## config.mk

```make
export PLATFORM = ihp-sg13g2
export DESIGN_NAME = clock_divider_multi
export DESIGN_NICKNAME = d
export VERILOG_FILES = /design/src/rtl/clkdiv_pkg.sv /design/src/rtl/clock_divider_chan.sv /design/src/rtl/clock_divider_multi.sv
export SDC_FILE = /design/constraint.sdc
export NUM_CORES = 1
export LEC_CHECK = 0
export BUFFER_PORTS_ARGS = -buffer_cell sg13g2_buf_4
export CAP_MARGIN = 20
export CORE_UTILIZATION = 62
export CTS_CLUSTER_DIAMETER = 60
export DETAILED_ROUTE_END_ITERATION = 6
export GPL_TIMING_DRIVEN = 1
export PLACE_DENSITY = 0.9
export SLEW_MARGIN = 30
export SYNTH_ARGS = -nofsm -noshare
export SYNTH_HDL_FRONTEND = slang
export SYNTH_SLANG_ARGS = --single-unit
```

## constraint.sdc

```tcl
create_clock -name clk -period 2.7 [get_ports clk]
set_input_delay 0.54 -clock clk [delete_from_list [all_inputs] [get_ports clk]]
set_output_delay 0.54 -clock clk [all_outputs]
set_load 0.01 [all_outputs]
```

## src/rtl/clkdiv_pkg.sv

```systemverilog
// Shared constants and types for the multi-channel clock divider.
package clkdiv_pkg;

  localparam int unsigned DEF_CNT_W = 18;
  localparam int unsigned DEF_HALF  = 250000;

  // Per-channel state at the default counter width.
  typedef struct packed {
    logic [DEF_CNT_W-1:0] cnt;
    logic [DEF_CNT_W-1:0] half;
    logic [DEF_CNT_W-1:0] pend_val;
    logic                 pend;
  } chan_state_t;

  // Channel index width, never narrower than one bit.
  function automatic int unsigned ch_width(input int unsigned n);
    return (n > 1) ? $clog2(n) : 1;
  endfunction

endpackage

```

## src/rtl/clock_divider_chan.sv

```systemverilog
// One divider channel: counter, pending half-period register and terminal-count logic.
module clock_divider_chan
  import clkdiv_pkg::*;
#(
  parameter int unsigned CNT_W    = DEF_CNT_W,
  parameter int unsigned RST_HALF = DEF_HALF
) (
  input  logic             clk,
  input  logic             reset_n,
  input  logic             en,
  input  logic             sync,
  input  logic             acc,
  input  logic [CNT_W-1:0] cfg_half,
  output logic             pend,
  output logic             clk_out,
  output logic             tick
);

  typedef struct packed {
    logic [CNT_W-1:0] cnt;
    logic [CNT_W-1:0] half;
    logic [CNT_W-1:0] pend_val;
    logic             pend;
  } state_t;

  state_t q;
  state_t d;
  logic   clk_d;
  logic   tick_d;
  logic   parked;
  logic   tc;

  assign parked = (q.half == '0);
  assign tc     = !parked && (q.cnt == q.half - CNT_W'(1));
  assign pend   = q.pend;

  // Next state: idle (disabled/synced/parked) beats TC, TC beats counting.
  always_comb begin
    d      = q;
    clk_d  = clk_out;
    tick_d = 1'b0;
    if (!en || sync || parked) begin
      d.cnt = '0;
      clk_d = 1'b0;
      if (q.pend) begin
        d.half = q.pend_val;
        d.pend = 1'b0;
      end
    end else if (tc) begin
      d.cnt  = '0;
      clk_d  = !clk_out;
      tick_d = 1'b1;
      if (q.pend) begin
        d.half = q.pend_val;
        d.pend = 1'b0;
      end
    end else begin
      d.cnt = q.cnt + CNT_W'(1);
    end
    // Accept only happens while pend is clear, so it never collides with an apply.
    if (acc) begin
      d.pend_val = cfg_half;
      d.pend     = 1'b1;
    end
  end

  // Channel state and output registers.
  always_ff @(posedge clk or negedge reset_n) begin
    if (!reset_n) begin
      q       <= '{cnt: '0, half: CNT_W'(RST_HALF), pend_val: '0, pend: 1'b0};
      clk_out <= 1'b0;
      tick    <= 1'b0;
    end else begin
      q       <= d;
      clk_out <= clk_d;
      tick    <= tick_d;
    end
  end

endmodule

```

## src/rtl/clock_divider_multi.sv

```systemverilog
// NUM_CH independent run-time programmable clock dividers with shared config port and sync.
module clock_divider_multi
  import clkdiv_pkg::*;
#(
  parameter int unsigned NUM_CH   = 4,
  parameter int unsigned CNT_W    = DEF_CNT_W,
  parameter int unsigned DEF_HALF = clkdiv_pkg::DEF_HALF,
  parameter int unsigned CH_W     = ch_width(NUM_CH)
) (
  input  logic              clk,
  input  logic              reset_n,
  input  logic              cfg_valid,
  output logic              cfg_ready,
  input  logic [CH_W-1:0]   cfg_chan,
  input  logic [CNT_W-1:0]  cfg_half,
  input  logic [NUM_CH-1:0] en,
  input  logic              sync,
  output logic [NUM_CH-1:0] clk_out,
  output logic [NUM_CH-1:0] tick
);

  logic [NUM_CH-1:0] pend;
  logic [NUM_CH-1:0] acc;

  // Ready mux; out-of-range channels are always ready and the write is dropped.
  always_comb begin
    cfg_ready = 1'b1;
    for (int unsigned i = 0; i < NUM_CH; i++) begin
      if (cfg_chan == CH_W'(i)) cfg_ready = !pend[i];
    end
  end

  // Per-channel accept decode.
  always_comb begin
    acc = '0;
    for (int unsigned i = 0; i < NUM_CH; i++) begin
      acc[i] = cfg_valid && cfg_ready && (cfg_chan == CH_W'(i));
    end
  end

  for (genvar g = 0; g < NUM_CH; g++) begin : g_chan
    clock_divider_chan #(
      .CNT_W    (CNT_W),
      .RST_HALF (DEF_HALF)
    ) u_chan (
      .clk      (clk),
      .reset_n  (reset_n),
      .en       (en[g]),
      .sync     (sync),
      .acc      (acc[g]),
      .cfg_half (cfg_half),
      .pend     (pend[g]),
      .clk_out  (clk_out[g]),
      .tick     (tick[g])
    );
  end

endmodule

```

-- Word-level counts from Yosys, hierarchy flattened
Cells that the tools add are included.
- flip-flop bits (word level): 228
- input port bits: 28
- output and inout port bits: 9
- logic and storage cells: 133
- add/subtract/negate cells: 8
- eq/ne operators: 7
- multiplexer cells: 48
- reductions and logical operators: 46
- operator list (kind ; number):
    two-way mux 18 bit ; 12
    two-way mux 36 bit ; 4
    adder 18 x 1 -> 18 bit (second input constant) ; 4
    equality test 18 bit ; 4
    logical NOT 18 bit ; 4
    subtractor 18 x 1 -> 18 bit (second input constant) ; 4
    two-way mux 1 bit ; 32
    logical NOT 1 bit ; 16
    nonzero test 3 bit ; 4
    logical AND 1 bit ; 9
    logical OR 1 bit ; 8
    nonzero test 2 bit ; 4
    equality test 2 bit (second input constant) ; 2
    equality test 2 x 1 -> 1 bit (second input constant) ; 1
    logical NOT 2 bit ; 1

-- Longest topological paths before layout
Gate-level depths: netlist (run 1).
- depth after elaboration: 8
- depth in mapped cells: 13
- mapped depth without buffers: 8

-- Cells and area by module
A second synthesis (run 1) with hierarchy kept.
- cell total of the unflattened synthesis: 1161
- area, all modules: 21859.4 um2
- modules (own cells, without submodules) (module ; instances ; cells an instance ; area each (um2) ; seq. area each (um2)):
    clock_divider_chan ; 4 ; 288 ; 5439.5 ; 2792.4
    clock_divider_multi ; 1 ; 9 ; 101.6 ; 0.0

-- Worst setup path after synthesis (run 1)
Ideal clock, no wire load.
- path type: register to register
- start: reg g_chan[0].u_chan.q[20] in the netlist's numbering
- end: reg g_chan[0].u_chan.q[34] in the netlist's numbering
- setup time: 0.122 ns
- arrival: 1.761 ns
- data required time: 2.578 ns
- setup slack: 0.817 ns
- stages on the path, launching flop included: 12
- buffers on the path: 3
- period minus slack after synthesis: 1.883 ns
- cell sequence: dfrbpq_1 -> buf_2 -> or4_1 -> nor4_1 -> mux2_1 -> a22oi_1 -> a22oi_1 -> and4_1 -> o21ai_1 -> buf_4 -> buf_4 -> mux2_1
- longest elaborated chain between the ends: 4
- elaborated cells on any way between the ends: 8
- those cells by class: add/sub: 1; eq/ne: 1; mux: 1; reduce/logical: 5
- ends and longest elaborated chain (what ; line ; RTL):
    start, declared ; clock_divider_chan.sv:26 ; state_t q;
    start signal, assigned ; clock_divider_chan.sv:70 ; q <= '{cnt: '0, half: CNT_W'(RST_HALF), pend_val: '0, pend: 1'b0};
    subtractor 18 x 1 -> 18 bit or logical NOT 18 bit (tied branches) ; clock_divider_chan.sv:34, clock_divider_chan.sv:33 ;
    equality test 18 bit or logical NOT 1 bit (tied branches) ; clock_divider_chan.sv:34 ; assign tc = !parked && (q.cnt == q.half - CNT_W'(1));
    logical AND 1 bit ; clock_divider_chan.sv:34 ;
    nonzero test 2 bit (no line) ; -- ;
Several ways; a longest one is shown, not always the timed one.
A chain may end at the register's enable or synchronous reset.

-- Worst setup path after layout (run 1)
- start: reg g_chan[3].u_chan.q[21] in the netlist's numbering
- end: reg g_chan[3].u_chan.q[24] in the netlist's numbering
- longest elaborated chain between the ends: 4
- elaborated cells on any way between the ends: 8
- those cells by class: add/sub: 1; eq/ne: 1; mux: 1; reduce/logical: 5
- ends and longest elaborated chain (what ; line):
    start, declared ; clock_divider_chan.sv:26
    start signal, assigned ; clock_divider_chan.sv:70
    subtractor 18 x 1 -> 18 bit or logical NOT 18 bit (tied branches) ; clock_divider_chan.sv:34, clock_divider_chan.sv:33
    equality test 18 bit or logical NOT 1 bit (tied branches) ; clock_divider_chan.sv:34
    logical AND 1 bit ; clock_divider_chan.sv:34
    nonzero test 2 bit (no line) ; --
Several ways; a longest one is shown, not always the timed one.

==> results of run 1 <==
## registers in the layout (all words and copies together) (netlist names)
| register | count |
|---|---|
| g_chan.u_chan.clk_out | 4 |
| g_chan.u_chan.pend | 4 |
| g_chan.u_chan.q | 216 |
| g_chan.u_chan.tick | 4 |
## worst register-to-register path: cells and delay by family (launching register included)
| kind | cells | stage delay (ns) |
|---|---|---|
| compound gates | 2 | 0.43 |
| simple gates | 4 | 0.86 |
| buf+inv | 1 | 0.27 |
| flops | 1 | 0.22 |
| mux | 2 | 0.51 |
## logic make-up after synthesis
group	Yosys count	synth area share
compound gates	89	0.0416
flops	228	0.511
xor+xnor	128	0.0850
simple gates	433	0.188
mux	137	0.117
buf+inv	163	0.0576
## metrics by stage
stage / instance area (µm²) / cells / worst slack [ns]
floorplan: 21900 / 1178 / 0.817
global placement: 22000 / 1187 / 0.489
detailed placement: 22000 / 1187 / 0.390
CTS: 23700 / 1230 / 0.329
global route: 23700 / 1230 / 0.151
finish: 23700 / 1230 / 0.304
## layout make-up
class	instances	area (µm²)
Clock inverter	2	14.5
Inverter	63	343
Clock buffer	41	1660
Multi-Input combinational cell	787	9430
Sequential cell	228	11200
Timing Repair Buffer	109	1080
Fill cell	1440	11000
## worst min path at each step
stage          cells past startpoint                                  to                          startpoint
2_1_floorplan                      2  g_chan[3].u_chan.q[18]$_DFFE_PN0P_  g_chan[3].u_chan.q[18]$_DFFE_PN0P_
3_3_place_gp                       2  g_chan[2].u_chan.q[18]$_DFFE_PN0P_  g_chan[2].u_chan.q[18]$_DFFE_PN0P_
3_5_place_dp                       2  g_chan[2].u_chan.q[17]$_DFFE_PN0P_  g_chan[2].u_chan.q[17]$_DFFE_PN0P_
4_1_cts                            2  g_chan[2].u_chan.q[17]$_DFFE_PN0P_  g_chan[2].u_chan.q[17]$_DFFE_PN0P_
5_1_grt                            1  g_chan[1].u_chan.q[21]$_DFFE_PN0P_   g_chan[1].u_chan.q[3]$_DFFE_PN0P_
6_report                           2  g_chan[3].u_chan.q[13]$_DFFE_PN0P_  g_chan[3].u_chan.q[13]$_DFFE_PN0P_
## per-layer routing
layer,vias up,global-route usage
Metal5,-,0
Metal4,2,0.00479
Metal3,310,0.134
Metal2,3978,0.263
Metal1,4289,-
## cells in the mapped netlist (all sizes together)
| library cell | number | area (µm²) |
|---|---|---|
| or4 | 12 | 176 |
| inv | 63 | 343 |
| nand2b | 30 | 272 |
| or2 | 9 | 83.5 |
| nor4 | 29 | 381 |
| a21oi | 14 | 127 |
| nor2 | 110 | 798 |
| and4 | 17 | 247 |
| a21o | 6 | 76.2 |
| xnor2 | 63 | 914 |
| nor3 | 31 | 303 |
| mux2 | 134 | 2450 |
| a221oi | 12 | 174 |
| or3 | 8 | 102 |
| mux4 | 3 | 114 |
| buf | 100 | 916 |
| dfrbpq | 228 | 11200 |
| a22oi | 8 | 86.8 |
| nor2b | 24 | 218 |
| nand4 | 29 | 316 |
| xor2 | 65 | 943 |
| nand2 | 51 | 374 |
| and3 | 10 | 127 |
| and2 | 20 | 181 |
| nand3 | 41 | 372 |
| o21ai | 49 | 445 |
| nand3b | 12 | 152 |
## power breakdown
part | switching [W] | internal (W)
Sequential | 0.000480 | 0.00544
Clock | 0.000968 | 0.00197
Combinational | 0.000681 | 0.000774
Total | 0.00213 | 0.00818
==> metrics.md, run 1 <==
| Metric | Value |
|---|---|
| Status | finished, final reports clean |
| Antenna violations before repair | 0 |
| Max Cap Violations | 0 |
| Syn Nets | 1206 |
| Crit-path max cell delay | 0.30 ns |
| Finish-stage setup viols | 0 |
| Reg2reg start | g_chan[3].u_chan.q[21]$_DFFE_PN0P_ |
| Pins Over Slew Limit | 0 |
| CTS Root Cell | buf_8 |
| Clock sinks | 228 |
| Startpoint Class | register |
| TritonCTS clock tree | done |
| Crit path launch | g_chan[3].u_chan.q[21]$_DFFE_PN0P_ |
| FF-to-FF End | g_chan[3].u_chan.q[24]$_DFFE_PN0P_ |
| Final HPWL DP | 25.5 mm |
| Hold Slack | 0.305 ns |
| Cts hold-fix bufs | 0 |
| First-pass GRT wire length | 57.3 mm |
| DR top layer | Metal5 |
| Unrepaired setup endpoints after global routing | false |
| Mapped Avg Cell Area | 18.6 µm² |
| Initial Utilization | 0.630 |
| Wire length per cell | 29.0 µm |
| Crit path buffers/inverters | 1 |
| Gr ovfl total | 0 |
| Peak VDD IR | 6.82 mV |
| Fin nets | 1255 |
| Data required time at the worst endpoint | 2.86 ns |
| Routed WL | 35.6 mm |
| Horiz. Die Dim | 223 µm |
| Vias post-DR | 8579 |
| Metal2 WL | 19.6 mm |
| Cell Area, Synth | 21900 µm² |
| CTS max path bufs | 3 |
| Pwr dens | 435 nW/µm² |
| I/O Pins | 37 |
| Worst hold path class | reg -> reg |
| Clock insertion delay at the later pin of the skew report | 0.28 ns |
| Clk slew on worst S/H paths | 0.02 ns |
| Number of remaining DRC errors | 0 |
| Min Tclk post-route | 2.40 ns |
| Post-Route Utilization | 0.683 |
| Measured slew at the worst slew-check pin | 0.707 ns |
| Capture point of the worst path | g_chan[3].u_chan.q[24]$_DFFE_PN0P_ |
| Endpoint class of the critical path | register |
| Max H-tree Level | 3 |
| Number of CTS-inserted buffers | 38 |
| Largest net degree at the start of global routing | 9 |
| Most frequent cells in the layout | dfrbpq_1 (228), mux2_1 (125), nor2_1 (110) |
| Worst clock skew | 0.00598 ns |
| Crit-path max FO | 8 |
| FP Rows | 49 |
| Crit path max-delay family | simple AND/OR/NAND/NOR gates |
| Worst Reg2Reg Path Length in Cells | 9 |
| Metal4 Routed Length | 1.99 mm |
| Number of global-route vias before repair | 8452 |
| Drt first pass iters | 5 |
| DR iter-0 viols | 528 |
| Syn Inst Count | 1178 |
| Input/output buffers | 36 |
| Number of gates resized after cts | 0 |
| Overall power | 0.0103 W |
| Commonest non-fill, non-tap cell in the layout | dfrbpq_1 |
| Die area | 49600 µm² |
| Worst Setup Path Type | reg -> reg |
| Final ANT Viol Nets | 0 |
| Placer Congestion | 0.484 |
| Chip height | 223 µm |
| Pins over their fanout limit | 0 |
| Critical path cell sequence | nor4_2, nand3_1, nor3_2, mux4_1, a22oi_1, nor4_2, o21ai_1, buf_1, mux2_2 |
| Critical path depth | 9 |
| Most common cell on crit path | nor4_2 |
| Synth Register Bits | 228 |
| Final period utilization | 0.887 |
| CORE AREA | 34700 µm² |
| Ratio of cells with drive above 1 in the final layout | 0.0854 |
| YS warnings | 1 |
| Tap Cells | 0 |
| Register area share after synthesis | 0.511 |
| Leak | 870 nW |
| Via density | 6.97 |
| Post-CTS setup buffer count | 0 |
| Max-slew headroom | 0.718 |
| # diodes | 0 |
| Worst reg2reg setup slack | 0.30 ns |
| Fin Setup TNS | 0 ns |
| Worst path slowest cell | nor4_2 |
| Fmax | 417 MHz |
| Critical path arrival | 2.56 ns |
| Distinct cells, synth | 37 |
| Routed wl Metal3 | 14.0 mm |
| GRT Util Overall | 0.0969 |
| Area Growth Syn to Fin | 8.41% |
| Final hold violations | 0 |
Power figures use the tool's default switching activity.
==> inputs of run 2 (changes only) <==
- CORE_ASPECT_RATIO: unset -> 0.6
==> run 2 against run 1 <==
First-iteration DRC count grew 0.38%. Cell count shrank 0.41%. Via count shrank 2.4%. Clock-buffer cell count is the same. Register-to-register slack lost 0.096 ns. Critical path depth is the same. Design area shrank 0.20%. Setup slack lost 0.096 ns. Global-route usage shrank 0.26 points. Sequential cell count is the same. Clock power is essentially flat. Total power grew 0.32%.
==> metrics.md, run 2 (synthesis results as in run 1) <==
| Metric | Value |
|---|---|
| DR iter-0 viols | 530 (+0.38%) |
| Commonest non-fill, non-tap cell in the layout | dfrbpq_1 |
| Peak VDD IR | 16.0 mV (+130%) |
| Tap Cells | 0 (unchanged) |
| Cts hold-fix bufs | 0 (unchanged) |
| Metal2 Track Usage GR | 0.221 (-0.0423) |
| Most common cell on crit path | nor4_2 |
| CORE AREA | 34700 µm² (+0.22%) |
| Register area | 11200 µm² (unchanged) |
| Most flop-heavy register | g_chan.u_chan.q |
| Critical path cell sequence | nor4_2, nand3_1, nor3_2, mux4_1, a22oi_1, nor4_2, o21ai_1, buf_1, mux2_2 |
| GRT Util Overall | 0.0943 (-0.00256) |
| Crit path buffers/inverters | 1 (unchanged) |
| Chip height | 180 µm (-19%) |
| Measured slew at the worst slew-check pin | 0.554 ns (-0.153 ns) |
| Number of global-route vias before repair | 8551 (+1.2%) |
| CTS Root Cell | buf_8 |
| Die area | 50100 µm² (+0.87%) |
| Clk slew on worst S/H paths | 0.03 ns (about the same) |
| Final period utilization | 0.923 (+0.0354) |
| Via density | 6.83 (-2.0%) |
| First-pass GRT wire length | 57.3 mm (about the same) |
| Worst Reg2Reg Path Length in Cells | 9 (unchanged) |
| Number of CTS-inserted buffers | 38 (unchanged) |
| Post-CTS setup buffer count | 0 (unchanged) |
| Fin nets | 1251 (-0.32%) |
| TritonCTS clock tree | done |
| Max Cap Violations | 0 (unchanged) |
| FF-to-FF End | g_chan[3].u_chan.q[36]$_DFFE_PN1P_ |
| Placer Congestion | 0.494 (+2.1%) |
| Number of remaining DRC errors | 0 (unchanged) |
| Drt first pass iters | 7 (+2) |
| Worst path slowest cell | nor4_2 |
| Metal2 WL | 17.9 mm (-8.7%) |
| I/O Pins | 37 (unchanged) |
| Largest net degree at the start of global routing | 9 (unchanged) |
| Fin Setup TNS | 0 ns (unchanged) |
| GR Util Metal4 | 0.00146 (-0.00333) |
| Clock sinks | 228 (unchanged) |
| Hold depth | 2 (unchanged) |
| Input/output buffers | 36 (unchanged) |
| Leak | 866 nW (-0.52%) |
| Post-placement cell count | 1183 (-0.34%) |
| Initial Utilization | 0.629 (-0.00138) |
| Worst reg2reg setup slack | 0.21 ns (-0.10 ns) |
| Metal3 Usage GRT | 0.161 (+0.0268) |
| Max H-tree Level | 3 (unchanged) |
| # diodes | 0 (unchanged) |
| Most frequent cells in the layout | dfrbpq_1 (228), mux2_1 (125), nor2_1 (110) |
| Routed WL | 36.0 mm (+1.0%) |
| Min Tclk post-route | 2.49 ns (+0.0957 ns) |
| Gr ovfl total | 0 (unchanged) |
| Reg2reg start | g_chan[3].u_chan.q[21]$_DFFE_PN0P_ |
| Pwr dens | 437 nW/µm² (+0.52%) |
| Largest register FFs | 216 (unchanged) |
| Pins over their fanout limit | 0 (unchanged) |
| Unrepaired setup endpoints after global routing | false |
| Routed wl Metal3 | 17.1 mm (+22%) |
| GRT busiest layer | Metal2 |
| Horiz. Die Dim | 277 µm (+25%) |
| Critical path arrival | 2.66 ns (+0.10 ns) |
| Post-Layout Cell Count | 1225 (-0.41%) |
| Endpoint class of the critical path | register |
| FP Rows | 38 (-22%) |
| Antenna violations before repair | 0 (unchanged) |
| Status | finished, final reports clean |
| Crit-path max FO | 7 (-1) |
| Data required time at the worst endpoint | 2.87 ns (about the same) |
| CTS max path bufs | 3 (unchanged) |
| Pins Over Slew Limit | 0 (unchanged) |
| Worst Setup Path Type | reg -> reg |
| Clock insertion delay at the later pin of the skew report | 0.29 ns (about the same) |
| Finish-stage setup viols | 0 (unchanged) |
| Metal4 Routed Length | 1.03 mm (-48%) |
| Crit path max-delay family | simple AND/OR/NAND/NOR gates |
| Vias post-DR | 8370 (-2.4%) |
| Area of the multi-input gates | 9430 µm² (unchanged) |
| Crit-path max cell delay | 0.32 ns (+0.02 ns) |
| Final HPWL DP | 26.7 mm (+4.7%) |
| Final ANT Viol Nets | 0 (unchanged) |
| Final hold violations | 0 (unchanged) |
| Ratio of cells with drive above 1 in the final layout | 0.0849 (-0.000468) |
| Number of gates resized after cts | 0 (unchanged) |
| Area Growth Syn to Fin | 8.19% |
| Max-slew headroom | 0.779 (+0.0611) |
| Worst clock skew | 0.00495 ns (-0.00103 ns) |
| Wire length per cell | 29.4 µm (+1.5%) |
| Fmax | 401 MHz (-3.8%) |
| Post-Route Utilization | 0.681 (-0.00286) |
| Worst hold path class | reg -> reg |
| Startpoint Class | register |
| Hold EP | g_chan[3].u_chan.q[5]$_DFFE_PN0P_ |
| Fill cells | 1501 (+4.2%) |
| HP Start | g_chan[3].u_chan.q[5]$_DFFE_PN0P_ |
## run 2: worst max-delay path by stage
| stage | from | to | slack (ns) | depth (start not counted) |
|---|---|---|---|---|
| final | g_chan[3].u_chan.q[21]$_DFFE_PN0P_ | g_chan[3].u_chan.q[36]$_DFFE_PN1P_ | 0.21 | 9 |
| after global routing | g_chan[3].u_chan.q[21]$_DFFE_PN0P_ | g_chan[3].u_chan.q[36]$_DFFE_PN1P_ | 0.05 | 9 |
| after floorplan | g_chan[0].u_chan.q[20]$_DFFE_PN0P_ | g_chan[0].u_chan.q[34]$_DFFE_PN1P_ | 0.82 | 11 |
| after global placement | g_chan[3].u_chan.q[21]$_DFFE_PN0P_ | g_chan[3].u_chan.q[36]$_DFFE_PN1P_ | 0.46 | 9 |
| after CTS | g_chan[3].u_chan.q[21]$_DFFE_PN0P_ | g_chan[3].u_chan.q[36]$_DFFE_PN1P_ | 0.26 | 9 |
| after detailed placement | g_chan[3].u_chan.q[21]$_DFFE_PN0P_ | g_chan[3].u_chan.q[36]$_DFFE_PN1P_ | 0.33 | 9 |
## run 2: power breakdown
| part | internal [W] | switching, W |
|---|---|---|
| Combinational | 0.000773 | 0.000683 |
| Clock | 0.00197 | 0.000996 |
| Sequential | 0.00543 | 0.000485 |
## run 2: worst min-delay path, stage by stage (launching register included)
cell and delay [ns]:
dfrbpq_1 0.16, inv_1 0.05, o21ai_1 0.06
## run 2: layout make-up
| class | instances | area share |
|---|---|---|
| clock inverter | 1 | 0.000460 |
| clock buffer | 41 | 0.0703 |
| sequential | 228 | 0.472 |
| multi-input combinational | 787 | 0.399 |
| timing repair buffer | 105 | 0.0437 |
| inverter | 63 | 0.0145 |
## run 2: layer usage
layer / share of wire / up-vias
Metal5: 0.00058 / -
Metal3: 0.47 / 226
Metal4: 0.029 / 2
Metal1: - / 4275
Metal2: 0.50 / 3867
## run 2: metrics by stage
stage	power [W]	hold slack, ns	area (µm²)	worst slack, ns
after floorplan	0.00699	0.278	21900	0.817
after global placement	0.00726	0.291	22000	0.462
after detailed placement	0.00735	0.298	22000	0.330
after CTS	0.0103	0.306	23700	0.262
after global routing	0.0107	0.322	23700	0.0458
final	0.0103	0.309	23700	0.209
==> inputs of run 3 (changes only) <==
- ABC_AREA: unset -> 1
- CORE_UTILIZATION: 62 -> 61
- PLACE_DENSITY: 0.9 -> 0.89
==> run 3 against run 2 <==
Global-route usage grew 0.20 points. Via count up 11%. Setup slack worse by 0.070 ns. Largest power group unchanged. Combinational power is 5% lower. First-iteration DRC count rose by 20%. Design area shrank 0.77%. Routed wire length hardly changed. Synthesized cell count grew 17%.
==> metrics.md, run 3 <==
| Metric | Value |
|---|---|
| Status | finished, final reports clean |
| Peak VDD IR | 12.4 mV (-22%) |
| Mapped Avg Cell Area | 15.2 µm² (-18%) |
| Worst clock skew | 0.00362 ns (-0.00133 ns) |
| Wire length per cell | 23.7 µm (-19%) |
| Endpoint class of the critical path | register |
| Routed WL | 36.0 mm (about the same) |
| Pwr dens | 427 nW/µm² (-2.4%) |
| Final hold violations | 0 (unchanged) |
| CTS max path bufs | 3 (unchanged) |
| Synth top area share | 0.532 (+0.0215) |
| Dominant synthesized flop cell | dfrbpq_1 |
| First-pass GRT wire length | 57.6 mm (+0.53%) |
| Startpoint Class | register |
| YS warnings | 1 (unchanged) |
| Measured slew at the worst slew-check pin | 0.425 ns (-0.129 ns) |
| # diodes | 0 (unchanged) |
| Finish-stage setup viols | 0 (unchanged) |
| Placer Congestion | 0.486 (-1.5%) |
| Input/output buffers | 36 (unchanged) |
| Register area share after synthesis | 0.532 (+0.0215) |
| Fmax | 390 MHz (-2.7%) |
| Largest net degree at the start of global routing | 9 (unchanged) |
| Leak | 791 nW (-8.7%) |
| Distinct cells, synth | 27 (-27%) |
| Vias post-DR | 9308 (+11%) |
| Chip height | 179 µm (-1.0%) |
| Critical path arrival | 2.72 ns (+0.06 ns) |
| Max Cap Violations | 0 (unchanged) |
| FP Rows | 37 (-2.6%) |
| Min Tclk post-route | 2.56 ns (+0.0704 ns) |
| Syn Inst Count | 1381 (+17%) |
| Clk slew on worst S/H paths | 0.03 ns (about the same) |
| Post-Route Utilization | 0.702 (+0.0214) |
| Pins Over Slew Limit | 0 (unchanged) |
| Final HPWL DP | 25.7 mm (-3.6%) |
| Final ANT Viol Nets | 0 (unchanged) |
| GRT Util Overall | 0.0963 (+0.00196) |
| Max H-tree Level | 3 (unchanged) |
| Worst Setup Path Type | reg -> reg |
| Number of global-route vias before repair | 9124 (+6.7%) |
| Die area | 49000 µm² (-2.1%) |
| TritonCTS clock tree | done |
| Count leader, synth | nand2_1 |
| Cts hold-fix bufs | 0 (unchanged) |
| Drt first pass iters | 4 (-3) |
| Gr ovfl total | 0 (unchanged) |
| Via density | 6.12 (-10%) |
| Largest register FFs | 216 (unchanged) |
| Worst Reg2Reg Path Length in Cells | 16 (+7) |
| Worst hold path class | reg -> reg |
| Hold depth | 1 (-1) |
| Horiz. Die Dim | 274 µm (-1.1%) |
| Synth cell count leaders | nand2_1 (305), dfrbpq_1 (228), inv_1 (157) |
| Initial Utilization | 0.627 (-0.00164) |
| Pins over their fanout limit | 0 (unchanged) |
| Crit-path max FO | 8 (+1) |
| Data required time at the worst endpoint | 2.86 ns (about the same) |
| Syn Nets | 1409 (+17%) |
| Fin nets | 1545 (+24%) |
| Commonest non-fill, non-tap cell in the layout | nand2_1 |
| CORE AREA | 33400 µm² (-3.8%) |
| DR iter-0 viols | 635 (+20%) |
| Antenna violations before repair | 0 (unchanged) |
| Area Growth Syn to Fin | 11.9% |
| Ratio of cells with drive above 1 in the final layout | 0.101 (+0.0158) |
| I/O Pins | 37 (unchanged) |
| Final period utilization | 0.949 (+0.0261) |
| Number of CTS-inserted buffers | 38 (unchanged) |
| Clock insertion delay at the later pin of the skew report | 0.28 ns (about the same) |
| Most flop-heavy register | g_chan.u_chan.q |
| CTS Root Cell | buf_8 |
| Tap Cells | 0 (unchanged) |
| Number of remaining DRC errors | 0 (unchanged) |
| Area leader, netlist | dfrbpq_1 |
| Hold Slack | 0.283 ns (-0.0258 ns) |
| Most frequent cells in the layout | nand2_1 (301), dfrbpq_1 (228), inv_1 (157) |
| Clock sinks | 228 (unchanged) |
| Synth Register Bits | 228 (unchanged) |
| Max-slew headroom | 0.831 (+0.0516) |
| Ranking of synthesized cells by area | dfrbpq_1 (53%), nand2_1 (11%), nor2_1 (5.4%) |
| Cell Area, Synth | 21000 µm² (-4.0%) |
## run 3: cell types whose count changed after synthesis, moves of 23 or more
| cell | delta |
|---|---|
| buf_1 | -39 |
| inv_1 | +94 |
| mux2_1 | -125 |
| nand2_1 | +255 |
| nand2_2 | +23 |
| nand3_1 | +49 |
| nor2_1 | +46 |
| nor3_1 | +47 |
| o21ai_1 | +50 |
| xor2_1 | -56 |
## run 3: timing repair
item | 4_1_cts | 5_1_grt
setup endpoints to repair | 0 | 116
resized for setup | 0 | 22
setup buffers | 0 | 20
endpoints found under the hold margin | 0 | 0
## run 3: report_power, final
part	internal, W	total (W)	switching [W]
clock	0.00197	0.00297	0.00100
sequential	0.00535	0.00566	0.000319
combinational	0.000601	0.00139	0.000785
total	0.00791	0.0100	0.00210
## run 3: path summary, 6_finish.rpt
| check | slack (ns) | start | end |
|---|---|---|---|
| worst max-delay path | 0.14 | g_chan[0].u_chan.q[20]$_DFFE_PN0P_ | g_chan[0].u_chan.q[44]$_DFF_PN0_ |
| worst min-delay path | 0.28 | g_chan[2].u_chan.q[15]$_DFFE_PN0P_ | g_chan[2].u_chan.q[33]$_DFFE_PN1P_ |
| worst max register to register | 0.14 | g_chan[0].u_chan.q[20]$_DFFE_PN0P_ | g_chan[0].u_chan.q[44]$_DFF_PN0_ |
| worst min register to register | 0.28 | g_chan[2].u_chan.q[15]$_DFFE_PN0P_ | g_chan[2].u_chan.q[33]$_DFFE_PN1P_ |
| max in group asynchronous | 1.43 | reset_n | g_chan[0].u_chan.q[20]$_DFFE_PN0P_ |
| min in group asynchronous | 0.61 | reset_n | g_chan[3].u_chan.q[13]$_DFFE_PN0P_ |
## run 3: area by class of cell
type | instances | area, µm²
sequential | 228 | 11200
fill | 1446 | 9960
timing repair buffer | 154 | 1420
clock buffer | 41 | 1660
inverter | 157 | 855
multi-input combinational | 938 | 8340
clock inverter | 2 | 14.5
## run 3: metal layers
metal	track usage	wire length, µm	part of all wire	vias up
Metal1	-	-	-	4820
Metal2	0.246	18900	0.52	4221
Metal3	0.150	15900	0.44	265
Metal4	0.000998	1310	0.036	2
Metal5	0	3	0.000083	-
## run 3: logic make-up after synthesis
| kind of cell | synth area share |
|---|---|
| buffers and inverters | 0.0721 |
| XOR/XNOR | 0.0567 |
| flip-flops | 0.532 |
| AO/OA/AOI/OAI | 0.0542 |
| AND/OR/NAND/NOR | 0.284 |
## run 3: worst max-delay path, stage by stage (launching register included)
cell	delay, ns
dfrbpq_1	0.21
nor2_2	0.09
nand4_1	0.18
nor3_2	0.16
nand4_1	0.19
nor3_2	0.19
nand3_1	0.20
nor2_2	0.14
nand2_1	0.12
nand3_1	0.09
nand2_1	0.08
nor3_2	0.10
nand3_1	0.14
nand2_2	0.09
buf_1	0.21
buf_2	0.18
nor3_1	0.06
## run 3: stage by stage
step                instance area (µm²)  instances  TNS [ns]  total power [W]  setup slack [ns]
finish                            23500       1520         0           0.0100             0.138
global route                      23500       1520     -1.83           0.0104            -0.110
CTS                               23300       1500         0          0.00998           0.00238
detailed placement                21600       1457         0          0.00699            0.0946
global placement                  21600       1456         0          0.00690             0.295
floorplan                         21000       1381         0          0.00663             0.606
